File: config.mk
export PLATFORM = asap7
export DESIGN_NAME = mul_result_select
export DESIGN_NICKNAME = d
export VERILOG_FILES = /design/src/rtl/mul_result_select.sv
export SDC_FILE = /design/constraint.sdc
export NUM_CORES = 1
export LEC_CHECK = 0
export ABC_CLOCK_PERIOD_IN_PS = 330
export CELL_PAD_IN_SITES_DETAIL_PLACEMENT = 0
export CELL_PAD_IN_SITES_GLOBAL_PLACEMENT = 1
export CORE_UTILIZATION = 45
export CORNER = BC
export DETAILED_ROUTE_END_ITERATION = 12
export DONT_BUFFER_PORTS = 1
export HOLD_SLACK_MARGIN = 8.0
export PLACE_DENSITY = 0.75
export SYNTH_ARGS = -nofsm -noshare
export SYNTH_HDL_FRONTEND = slang
export SYNTH_SLANG_ARGS = --single-unit
File: constraint.sdc
# times in ps, capacitances in fF
create_clock -name clk -period 330 [get_ports clk]
set_input_delay 16.5 -clock clk [delete_from_list [all_inputs] [get_ports clk]]
set_output_delay 16.5 -clock clk [all_outputs]
set_load 3 [all_outputs]
File: src/rtl/mul_result_select.sv
// Result select stage for the vedic multiplier: per-lane sign correction,
// low/high half selection, and a one-entry skid buffer on the output.

// One lane: optionally two's-complement the 2*SEW magnitude, then pick a half.
module mul_result_lane #(
  parameter int SEW = 8
) (
  input  logic [2*SEW-1:0] mag,
  input  logic             negate,
  input  logic             high,
  output logic [SEW-1:0]   res
);
  logic [2*SEW-1:0] fixed;

  // Negation is done at full lane width, so -0 stays 0 and no carry can
  // leave the lane.
  assign fixed = negate ? ({(2*SEW){1'b0}} - mag) : mag;
  assign res   = high ? fixed[2*SEW-1:SEW] : fixed[SEW-1:0];
endmodule

module mul_result_select #(
  parameter int TAG_W = 4
) (
  input  logic             clk,
  input  logic             rst,
  input  logic             in_valid,
  output logic             in_ready,
  input  logic [63:0]      in_product,
  input  logic [3:0]       in_negate,
  input  logic [1:0]       in_precision,
  input  logic [1:0]       in_opcode,
  input  logic [TAG_W-1:0] in_tag,
  output logic             out_valid,
  input  logic             out_ready,
  output logic [31:0]      out_result,
  output logic [TAG_W-1:0] out_tag
);
  logic             high;
  logic [3:0][7:0]  res8;
  logic [1:0][15:0] res16;
  logic [31:0]      res32;
  logic [31:0]      beat_result;

  logic             skid_valid;
  logic [31:0]      skid_result;
  logic [TAG_W-1:0] skid_tag;

  // Any opcode other than MUL returns the high half.
  assign high = |in_opcode;

  // All three lane layouts are computed in parallel; precision picks one.
  for (genvar i = 0; i < 4; i++) begin : g_l8
    mul_result_lane #(.SEW(8)) u_lane (
      .mag    (in_product[16*i +: 16]),
      .negate (in_negate[i]),
      .high   (high),
      .res    (res8[i])
    );
  end

  for (genvar i = 0; i < 2; i++) begin : g_l16
    mul_result_lane #(.SEW(16)) u_lane (
      .mag    (in_product[32*i +: 32]),
      .negate (in_negate[i]),
      .high   (high),
      .res    (res16[i])
    );
  end

  mul_result_lane #(.SEW(32)) u_l32 (
    .mag    (in_product),
    .negate (in_negate[0]),
    .high   (high),
    .res    (res32)
  );

  // Precision mux; the reserved encoding 11 behaves as 32-bit.
  always_comb begin
    beat_result = res32;
    case (in_precision)
      2'b00:   beat_result = res8;
      2'b01:   beat_result = res16;
      default: beat_result = res32;
    endcase
  end

  // in_ready comes straight from the skid flop, no path from out_ready.
  assign in_ready = !skid_valid;

  // Output register plus skid: refill from skid first, otherwise take the
  // new beat; a beat arriving while the output is stalled parks in skid.
  always_ff @(posedge clk or negedge rst) begin
    if (!rst) begin
      out_valid   <= 1'b0;
      out_result  <= '0;
      out_tag     <= '0;
      skid_valid  <= 1'b0;
      skid_result <= '0;
      skid_tag    <= '0;
    end else if (!out_valid || out_ready) begin
      if (skid_valid) begin
        out_valid  <= 1'b1;
        out_result <= skid_result;
        out_tag    <= skid_tag;
        skid_valid <= 1'b0;
      end else if (in_valid) begin
        out_valid  <= 1'b1;
        out_result <= beat_result;
        out_tag    <= in_tag;
      end else begin
        out_valid  <= 1'b0;
      end
    end else if (in_valid && !skid_valid) begin
      skid_valid  <= 1'b1;
      skid_result <= beat_result;
      skid_tag    <= in_tag;
    end
  end
endmodule

==> metrics.md, run 1 <==
| Metric | Value |
|---|---|
| Power Density | `just over 9000 mW/mm²` |
| Asr flop ratio synth | `100%` |
| Critical path required time | `362 ps` |
| DR WL/cell | `roughly 3.1 µm` |
| CP Capture Type | `register` |
| Share of the synthesized area in the top cell type | `21.3%` |
| CTS resizes | `0` |
| Max Clock Skew | `3.09 ps` |
| Tot GR Track Use | `roughly an eighth` |
| Share of cells above drive strength 1 | `37.5%` |
| Die Height | `19.1 µm` |
| Worst Tran Pin Value | `270 ps` |
| Clock root cell | `BUFx4` |
| Via-to-Cell Ratio | `8.81` |
| CTS tree | `built` |
| P_int | `roughly 0.8 mW` |
| Rows | `63` |
| M3 Use GR | `26.4%` |
| Tmin final | `271 ps` |
| Leakage | `slightly below 80 nW` |
| Crit Path Class | `reg2reg` |
| Synth warn | `1` |
| Switching Share | `37.0%` |
| Clock power frac | `between 10% and 20%` |
| Fin. max-slew vios | `0` |
| Flop2flop setup slack | `59 ps` |
| Input/output buffers | `0` |
| Fillers | `approximately 1600` |
| Crit Path Max Fanout | `32` |
| Post-Syn Area | `~130 µm²` |
| ANT cells | `0` |
| Count of cell types in the netlist | `39` |
| # IOs | `~120` |
| M4 usage | `3.93%` |
| Clock Pin Slew Worst Setup and Hold Paths | `19 ps` |
| Antenna viol nets, final | `0` |
| Sequential share of power | `37.2%` |
| Part of the power in combinational logic | `a little under half` |
| Later-pin clock latency in the skew report | `48 ps` |
| GR Overflow Total | `0` |
| DR vias | `11148` |
| # DRC | `0` |
| Reg2reg start | `skid_valid` |
| Htree depth | `3` |
| Wl on M2 | `around 1400 µm` |
| Synth area leader | `DFFASRHQNx1` |
| Worst Hold Class | `in2async` |
| RSZ-0062 raised after global routing | `false` |
| First-pass detailed-route iteration total | `4` |
| Register area share after synthesis | `21.3%` |
| Final period utilization | `82.1%` |
| Final wirelength | `3980 µm` |
| Synth top cells by count | `BUFx2, AO21x1, OR3x1` |
| Cells after Synth | `1076` |
| Routability cong. | `0.618` |
| TritonCTS Buffers | `9` |
| Die width | `19.1 µm` |
| Vias in the first global route | `between 9000 and 10000` |
| CTS sink cnt | `74` |
| Nets | `1214` |
| Syn Area/Cell | `0.123 µm²` |
| Total Die Area | `between 300 and 400 µm²` |
| Sw power | `0.470 mW` |
| Non-filler instance count after layout | `1265` |
| Clk buf depth | `2` |
| Relative slew slack | `15.7%` |
| First DRT Iteration DRCs | `250` |
| Placed insts | `1191` |
| Post-synthesis register bit count | `74` |
| CP arrival | `303 ps` |
| Synth area leaders | `DFFASRHQNx1, XNOR2x2, AO21x1, BUFx2, OA21x2` |
| Most common cell in the netlist | `BUFx2` |
| Final setup viols | `0` |
| First-pass GRT wire length | `5820 µm` |
| CP Launch Type | `register` |
| M3 WL | `1920 µm` |
| Area added between synthesis and finish | `5.29%` |
| HPWL Detailed | `~2900 µm` |
| Final Hold Viols | `0` |
| Gr busiest metal | `M2` |
| M2 usage | `29.7%` |
| VDD IR-drop max | `~3.1 mV` |
| Max-cap violations | `0` |
| Core area | `a little under 300 µm²` |
| Top_reg_cell synth | `DFFASRHQNx1` |
| Largest net degree at the start of global routing | `81` |
| Starting Density | `45.4%` |
| Status | `finished clean` |
| FF-to-FF path depth | `6` |
| Capture point of the worst reg-to-reg path | `skid_result[11]` |
| M4 WL | `507 µm` |
| Final TNS setup | `0 ps` |
| Fmax | `3690 MHz` |
## cells in the final DEF, fill, tap and decap left out, types with 5 or more instances in the layout
master,n
BUFx3,19
AOI221x1,7
OA22x2,5
OA31x2,23
NAND3x1,5
AND2x2,66
AOI21x1,39
OR5x1,13
OA21x2,72
AND3x1,45
OAI22x1,10
OA211x2,29
AO221x1,7
AO22x1,5
AO21x1,89
TIEHIx1,74
NAND2x1,46
AO32x1,7
BUFx2,58
OR2x2,28
AND4x1,15
BUFx4,9
OA222x2,5
OR3x1,79
XOR2x2,25
INVx1,66
OR4x1,60
NOR2x1,31
OAI21x1,23
AOI211x1,11
DFFASRHQNx1,74
XNOR2x2,72
AOI22x1,5
## layer usage
| metal | share of wire (%) | vias up |
|---|---|---|
| M1 | - | 3918 |
| M2 | 36 | 6213 |
| M3 | 48 | 922 |
| M4 | 13 | 95 |
| M5 | 2.9 | 0 |
| M6 | 0 | 0 |
| M7 | 0 | - |
## power by group through the flow
stage,logic (mW),clock network (mW),registers [mW]
floorplan,0.525,0,0.471
global placement,0.536,0,0.481
detailed placement,0.539,0,0.481
CTS,0.572,0.226,0.474
global route,0.595,0.236,0.478
finish,0.573,0.225,0.473
## repair_timing
action / in CTS / in global routing
setup buffers: 0 / 0
hold buffers: 57 / 1
hold endpoints to repair: 124 / 1
## final cells by class
class | count | area (µm²) | area share, %
flip-flops and latches | 74 | 28.1 | 20.2
tie cells | 74 | 3.24 | 2.33
multi-input cells | 829 | 93.0 | 67.0
clock buffers | 10 | 1.15 | 0.830
clock inverters | 6 | 0.481 | 0.347
repair buffers | 80 | 6.33 | 4.56
well taps | 126 | 3.67 | 2.65
inverters | 66 | 2.89 | 2.08
## how the worst max path moves through the flow
| stage | startpoint | to | slack (ps) |
|---|---|---|---|
| 4_1_cts | skid_valid | skid_result[11] | 65 |
| 6_report | skid_valid | skid_result[11] | 59 |
| 3_3_place_gp | in_product[2] | out_result[27] | 53 |
| 2_1_floorplan | in_product[16] | out_result[30] | 65 |
| 3_5_place_dp | in_product[2] | out_result[27] | 50 |
| 5_1_grt | skid_valid | skid_result[11] | 53 |
## cells by family (layout without fill, tap and decap cells)
logic type      count (synthesis)  after routing  share of synthesized area (%)
flops                          74             74                           21.3
buf+inv                       172            162                           8.20
other cells                     1             74                         0.0332
simple gates                  390            390                           27.3
compound gates                342            342                           31.4
xor+xnor                       97             97                           11.8
## through the flow
| stage | hold slack [ps] | total power, mW | cell area, µm² | setup slack [ps] | util [%] |
|---|---|---|---|---|---|
| detailed placement | 2.41 | 1.02 | 133 | 50.4 | 45.8 |
| CTS | 8.05 | 1.27 | 139 | 65.0 | 47.8 |
| global placement | 2.96 | 1.02 | 133 | 53.0 | 45.8 |
| finish | 9.11 | 1.27 | 139 | 59.1 | 47.8 |
| global route | 8.05 | 1.31 | 139 | 52.9 | 47.8 |
| floorplan | -0.403 | 0.996 | 135 | 64.8 | - |
## worst max-delay path: stages, from the launching register on
cell         delay [ps]
DFFASRHQNx1          76
INVx1                48
OR4x1                36
BUFx3                36
OR3x1                28
BUFx2                15
OAI21x1               5
## registers in the layout (all words and copies together), names as in the netlist
register,flops
skid_tag,4
out_result,32
out_valid,1
skid_result,32
skid_valid,1
out_tag,4
Note: power is estimated with default switching activity, not from simulation.
==> run 2: changes to the inputs <==
--- a/config.mk
+++ b/config.mk
@@ -5,7 +5,7 @@
 export SDC_FILE = /design/constraint.sdc
 export NUM_CORES = 1
 export LEC_CHECK = 0
-export ABC_CLOCK_PERIOD_IN_PS = 330
+export ABC_CLOCK_PERIOD_IN_PS = 270
 export CELL_PAD_IN_SITES_DETAIL_PLACEMENT = 0
 export CELL_PAD_IN_SITES_GLOBAL_PLACEMENT = 1
 export CORE_UTILIZATION = 45
==> constraint.sdc (replaced) <==
# times in ps, capacitances in fF
create_clock -name clk -period 270 [get_ports clk]
set_input_delay 13.5 -clock clk [delete_from_list [all_inputs] [get_ports clk]]
set_output_delay 13.5 -clock clk [all_outputs]
set_load 3 [all_outputs]
==> run 2 against run 1 <==
First-iteration DRC count is 47% higher. Flip-flop and latch count stayed put. Worst hold slack worse by 3.8 ps. Combinational power is 25% higher. Critical path depth stayed put. Core utilization is 1.2 points higher. Via count is 1.5% higher. Die area stayed put. Setup slack worse by 29 ps.
==> metrics.md, run 2 (same netlist as run 1, synthesis figures left out) <==
| Metric | Value |
|---|---|
| Power Density | `11800 mW/mm² (was 9150 mW/mm²)` |
| Wl on M2 | `1430 µm (about the same)` |
| Vias in the first global route | `9763 (was 9499)` |
| First DRT Iteration DRCs | `368 (was 250)` |
| Htree depth | `3 (unchanged)` |
| Status | `finished clean (unchanged)` |
| Hold_buf cts | `70 (was 57)` |
| CTS sink cnt | `74 (unchanged)` |
| Placed cell areas | `135 µm² (was 133 µm²)` |
| Flop2flop setup slack | `30 ps (was 59 ps)` |
| CTS tree | `built (unchanged)` |
| Starting Density | `45.4% (unchanged)` |
| Fillers | `1592 (was 1616)` |
| Clock root cell | `BUFx4 (unchanged)` |
| Nets | `1244 (was 1214)` |
| Antenna viol nets, final | `0 (unchanged)` |
| Crit Path Class | `reg2reg (unchanged)` |
| # DRC | `0 (unchanged)` |
| RSZ-0062 raised after global routing | `false (unchanged)` |
| Setup Fix Bufs, Post-CTS | `0 (unchanged)` |
| Max-cap violations | `0 (unchanged)` |
| Final Hold Viols | `0 (unchanged)` |
| Via-to-Cell Ratio | `8.74 (was 8.81)` |
| Worst Hold Class | `in2async (unchanged)` |
| Share of cells above drive strength 1 | `39.1% (was 37.5%)` |
| Final period utilization | `88.8% (was 82.1%)` |
| Core area | `290 µm² (unchanged)` |
| Rows | `63 (unchanged)` |
| DR WL/cell | `3.12 µm (was 3.15 µm)` |
| Total Die Area | `365 µm² (unchanged)` |
| Die width | `19.1 µm (unchanged)` |
| Final wirelength | `4040 µm (was 3980 µm)` |
| CTS resizes | `0 (unchanged)` |
| Placed insts | `1207 (was 1191)` |
| Fin. max-slew vios | `0 (unchanged)` |
| Cells along the critical path | `INVx1 -> OR4x1 -> BUFx3 -> AO21x1 -> OAI22x1 -> BUFx2 (was INVx1 -> OR4x1 -> BUFx3 -> OR3x1 -> BUFx2 -> OAI21x1)` |
| Tot Pwr | `1.67 mW (was 1.27 mW)` |
| Crit Path Max Fanout | `32 (unchanged)` |
| Die Height | `19.1 µm (unchanged)` |
| ANT cells | `0 (unchanged)` |
| Input/output buffers | `0 (unchanged)` |
| DR vias | `11312 (was 11148)` |
| CP Launch Type | `register (unchanged)` |
| Critical path required time | `304 ps (was 362 ps)` |
| Routability cong. | `0.610 (was 0.618)` |
| # IOs | `118 (unchanged)` |
| M4 WL | `540 µm (was 507 µm)` |
| Area added between synthesis and finish | `7.83% (was 5.29%)` |
| Relative slew slack | `14.5% (was 15.7%)` |
| Capture point of the worst reg-to-reg path | `skid_result[2] (was skid_result[11])` |
| GR Overflow Total | `0 (unchanged)` |
| Reg2reg start | `skid_valid (unchanged)` |
| Final TNS setup | `0 ps (unchanged)` |
| Most common cell after layout, fill and taps aside | `AO21x1 (unchanged)` |
| First-pass GRT wire length | `5880 µm (was 5820 µm)` |
| Worst stage delay on the critical path | `62 ps (was 76 ps)` |
| Non-filler instance count after layout | `1295 (was 1265)` |
| Fmax | `4170 MHz (was 3690 MHz)` |
| FF-to-FF path depth | `6 (unchanged)` |
| Max Clock Skew | `2.93 ps (was 3.09 ps)` |
| Area of the multi-input gates | `93.0 µm² (unchanged)` |
| Worst Tran Pin Value | `273 ps (was 270 ps)` |
| Most frequent cells in the layout | `AO21x1, OR3x1, DFFASRHQNx1, TIEHIx1 (unchanged)` |
| First-pass detailed-route iteration total | `4 (unchanged)` |
| Final setup viols | `0 (unchanged)` |
| Tmin final | `240 ps (was 271 ps)` |
| Worst path slowest cell | `DFFASRHQNx1 (unchanged)` |
| CP Capture Type | `register (unchanged)` |
| Later-pin clock latency in the skew report | `47 ps (was 48 ps)` |
| CP arrival | `273 ps (was 303 ps)` |
| HPWL Detailed | `2940 µm (was 2900 µm)` |
| Biggest regs | `out_result (32), skid_result (32) (unchanged)` |
| M3 WL | `1920 µm (about the same)` |
| Tot GR Track Use | `13.0% (was 12.9%)` |
| Leakage | `82.9 nW (was 79.1 nW)` |
| VDD IR-drop max | `4.85 mV (was 3.09 mV)` |
| Final instance area | `142 µm² (was 139 µm²)` |
| Reg area | `28.1 µm² (unchanged)` |
| Largest net degree at the start of global routing | `81 (unchanged)` |
| TritonCTS Buffers | `9 (unchanged)` |
| Clock Pin Slew Worst Setup and Hold Paths | `17 ps (was 19 ps)` |
| Clk buf depth | `2 (unchanged)` |
==> run 2: changes by cell type in the layout (fill, tap and decap cells not counted), sizes merged <==
cell	before	now
INV	72	67
BUF	90	125
==> run 2: cell type report <==
cell class                      count  share of cell area, %
Clock inverter                      1                 0.0513
Timing Repair Buffer              110                   6.28
Multi-Input combinational cell    829                   65.4
Inverter                           66                   2.03
Clock buffer                       15                   1.63
Sequential cell                    74                   19.7
Tap cell                          126                   2.58
Tie cell                           74                   2.28
==> run 2: metrics by stage <==
step | hold slack (ps) | util (%) | worst slack, ps
5_1_grt | 8.04 | 49.0 | 26.3
3_3_place_gp | 0.572 | 46.3 | 16.2
6_report | 5.32 | 49.0 | 30.4
2_1_floorplan | -3.40 | - | 7.83
4_1_cts | 8.21 | 48.9 | 38.8
3_5_place_dp | -0.566 | 46.3 | 14.3
==> run 2: routing by layer <==
metal  GRT usage (%)  vias up  part of all wire (%)
M7                 0        -                     0
M6                 0        0                     0
M5              3.10        0                   3.6
M2              29.4     6286                    35
M3              25.9      918                    48
M1                 -     3978                     -
M4              5.06      130                    13
==> run 2: how the worst max path moves through the flow <==
| stage | from | to | slack [ps] | cells past startpoint |
|---|---|---|---|---|
| after floorplan | in_product[16] | out_result[30] | 8 | 10 |
| after global placement | in_product[2] | out_result[30] | 16 | 10 |
| after detailed placement | in_product[2] | out_result[30] | 14 | 10 |
| after CTS | skid_valid | skid_result[2] | 39 | 6 |
| after global routing | skid_valid | skid_result[2] | 26 | 6 |
| final | skid_valid | skid_result[2] | 30 | 6 |
==> run 2: report_power, final <==
| part | total [mW] | internal [mW] | leakage [nW] | switching, mW |
|---|---|---|---|---|
| clock | 0.378 | 0.230 | 2.10 | 0.148 |
| sequential | 0.577 | 0.509 | 8.85 | 0.0684 |
| combinational | 0.717 | 0.363 | 72.0 | 0.353 |
==> run 2: critical path: cells and delay by family (launching register included) <==
kind | cells | cell delay, ps
buf+inv | 3 | 80
compound gates | 2 | 38
flops | 1 | 62
simple gates | 1 | 32
==> run 3: changes to the inputs <==
--- a/config.mk
+++ b/config.mk
@@ -10,10 +10,11 @@
 export CELL_PAD_IN_SITES_GLOBAL_PLACEMENT = 1
 export CORE_UTILIZATION = 45
 export CORNER = BC
+export CTS_CLUSTER_DIAMETER = 25
 export DETAILED_ROUTE_END_ITERATION = 12
 export DONT_BUFFER_PORTS = 1
 export HOLD_SLACK_MARGIN = 8.0
-export PLACE_DENSITY = 0.75
+export PLACE_DENSITY = 0.87
 export SYNTH_ARGS = -nofsm -noshare
 export SYNTH_HDL_FRONTEND = slang
 export SYNTH_SLANG_ARGS = --single-unit
==> run 3 against run 2 <==
Worst hold slack improved by 1.4 ps. Die area unchanged. Fmax decreased by 3.0%. Critical endpoint is now skid_result[31].
==> metrics.md, run 3 (same netlist as run 1, synthesis figures left out) <==
| Metric | Value |
|---|---|
| # DRC | `0 (unchanged)` |
| Worst Hold Class | `in2async (unchanged)` |
| Status | `finished clean (unchanged)` |
| Crit-path leading delay family | `simple AND/OR/NAND/NOR gates (was buffers and inverters)` |
| Power Density | `11000 mW/mm² (was 11800 mW/mm²)` |
| Critical path required time | `314 ps (was 304 ps)` |
| Rows | `63 (unchanged)` |
| Antenna viol nets, final | `0 (unchanged)` |
| Max Clock Skew | `2.93 ps (about the same)` |
| Total Die Area | `365 µm² (unchanged)` |
| Most frequent cells in the layout | `AO21x1, OR3x1, DFFASRHQNx1, TIEHIx1 (unchanged)` |
| Input/output buffers | `0 (unchanged)` |
| Crit Path Max Fanout | `15 (was 32)` |
| Final Hold Viols | `0 (unchanged)` |
| Part of the power in combinational logic | `46.1% (was 42.9%)` |
| Via-to-Cell Ratio | `8.79 (was 8.74)` |
| CTS resizes | `0 (unchanged)` |
| Clock Pin Slew Worst Setup and Hold Paths | `16 ps (was 17 ps)` |
| VDD IR-drop max | `3.30 mV (was 4.85 mV)` |
| DR vias | `11307 (was 11312)` |
| # IOs | `118 (unchanged)` |
| Worst stage delay on the critical path | `52 ps (was 62 ps)` |
| CTS sink cnt | `74 (unchanged)` |
| Fillers | `1497 (was 1592)` |
| CP Launch Type | `register (unchanged)` |
| DR WL/cell | `3.04 µm (was 3.12 µm)` |
| Leakage | `81.5 nW (was 82.9 nW)` |
| CP Capture Type | `register (unchanged)` |
| First-pass detailed-route iteration total | `4 (unchanged)` |
| Tot Pwr | `1.54 mW (was 1.67 mW)` |
| Biggest regs | `out_result (32), skid_result (32) (unchanged)` |
| Crit path buffers/inverters | `3 (unchanged)` |
| CTS tree | `built (unchanged)` |
| Hold_buf cts | `67 (was 70)` |
| Sequential share of power | `37.6% (was 34.5%)` |
| Setup Fix Bufs, Post-CTS | `0 (unchanged)` |
| Tmin final | `247 ps (was 240 ps)` |
| Htree depth | `3 (unchanged)` |
| Starting Density | `45.4% (unchanged)` |
| Final wirelength | `3910 µm (was 4040 µm)` |
| Clock power frac | `16.3% (was 22.6%)` |
| WHS | `6.68 ps (was 5.32 ps)` |
| Switching Share | `35.7% (was 34.0%)` |
| Final period utilization | `91.5% (was 88.8%)` |
| Most common cell after layout, fill and taps aside | `AO21x1 (unchanged)` |
| Post-layout util | `48.4% (was 49.0%)` |
| Routability cong. | `0.620 (was 0.610)` |
| First DRT Iteration DRCs | `274 (was 368)` |
| TritonCTS Buffers | `9 (unchanged)` |
| Placed cell areas | `134 µm² (was 135 µm²)` |
| Fmax | `4050 MHz (was 4170 MHz)` |
| Final instance area | `141 µm² (was 142 µm²)` |
| Final TNS setup | `0 ps (unchanged)` |
| Vias in the first global route | `9605 (was 9763)` |
| Sw power | `0.551 mW (was 0.569 mW)` |
| P_int | `0.991 mW (was 1.10 mW)` |
| HPWL Detailed | `2870 µm (was 2940 µm)` |
| Final setup viols | `0 (unchanged)` |
| Relative slew slack | `16.5% (was 14.5%)` |
| CP arrival | `291 ps (was 273 ps)` |
| Nets | `1239 (was 1244)` |
| Crit Path Class | `reg2reg (unchanged)` |
| Clk buf depth | `2 (unchanged)` |
| Worst Tran Pin Value | `267 ps (was 273 ps)` |
| Share of cells above drive strength 1 | `38.7% (was 39.1%)` |
| Tot GR Track Use | `12.5% (was 13.0%)` |
| Max-cap violations | `0 (unchanged)` |
| Clock root cell | `BUFx4 (unchanged)` |
| Die Height | `19.1 µm (unchanged)` |
| GR Overflow Total | `0 (unchanged)` |
| Area added between synthesis and finish | `6.67% (was 7.83%)` |
| First-pass GRT wire length | `5670 µm (was 5880 µm)` |
| ANT cells | `0 (unchanged)` |
| Worst path slowest cell | `AND3x1 (was DFFASRHQNx1)` |
| Worst path most repeated cell | `BUFx2` |
| Largest net degree at the start of global routing | `81 (unchanged)` |
| Die width | `19.1 µm (unchanged)` |
| Core area | `290 µm² (unchanged)` |
| Later-pin clock latency in the skew report | `47 ps (about the same)` |
| Fin. max-slew vios | `0 (unchanged)` |
| Cells along the critical path | `NOR2x1 -> AND3x1 -> BUFx3 -> AND4x1 -> BUFx2 -> AOI21x1 -> BUFx2 (was INVx1 -> OR4x1 -> BUFx3 -> AO21x1 -> OAI22x1 -> BUFx2)` |
| RSZ-0062 raised after global routing | `false (unchanged)` |
==> run 3: cell count changes in the layout (fill, tap and decap cells not counted), sizes merged <==
cell	before	now
INV	67	66
BUF	125	118
==> run 3: worst paths after layout <==
check                                      from               to  slack [ps]  depth (start not counted)
worst max-delay path                  out_valid  skid_result[31]          23                          7
worst max register to register        out_valid  skid_result[31]          23                          7
worst min-delay path                        rst  skid_result[23]           7                          1
max in group asynchronous                   rst   out_result[19]         200                          1
worst min register to register  skid_result[11]  skid_result[11]          39                          1
min in group clk                 in_product[55]  skid_result[23]          10                          4
==> run 3: power by group through the flow <==
stage	clock network (mW)	logic, mW	registers, mW
4_1_cts	0.253	0.708	0.579
2_1_floorplan	0	0.642	0.575
6_report	0.252	0.710	0.579
5_1_grt	0.264	0.736	0.585
3_5_place_dp	0	0.660	0.587
3_3_place_gp	0	0.656	0.585
==> run 3: area by class of cell <==
cell class	instances	area, µm²	area share [%]
Clock buffer	13	1.41	1.01
Tap cell	126	3.67	2.61
Timing Repair Buffer	105	8.37	5.95
Tie cell	74	3.24	2.30
Inverter	66	2.89	2.05
Multi-Input combinational cell	829	93.0	66.1
Sequential cell	74	28.1	19.9
==> run 3: routing by layer <==
| metal | vias up | routed length, µm | track usage [%] |
|---|---|---|---|
| M2 | 6148 | 1280 | 28.7 |
| M7 | - | 0 | 0 |
| M1 | 3965 | - | - |
| M5 | 0 | 156 | 3.35 |
| M6 | 0 | 0 | 0 |
| M4 | 113 | 655 | 4.92 |
| M3 | 1081 | 1810 | 24.2 |
==> run 3: per-stage QoR <==
step | worst slack [ps] | instances
2_1_floorplan | 7.83 | 1149
3_3_place_gp | 15.5 | 1206
3_5_place_dp | 13.2 | 1206
4_1_cts | 25.9 | 1286
5_1_grt | 15.3 | 1287
6_report | 23.0 | 1287
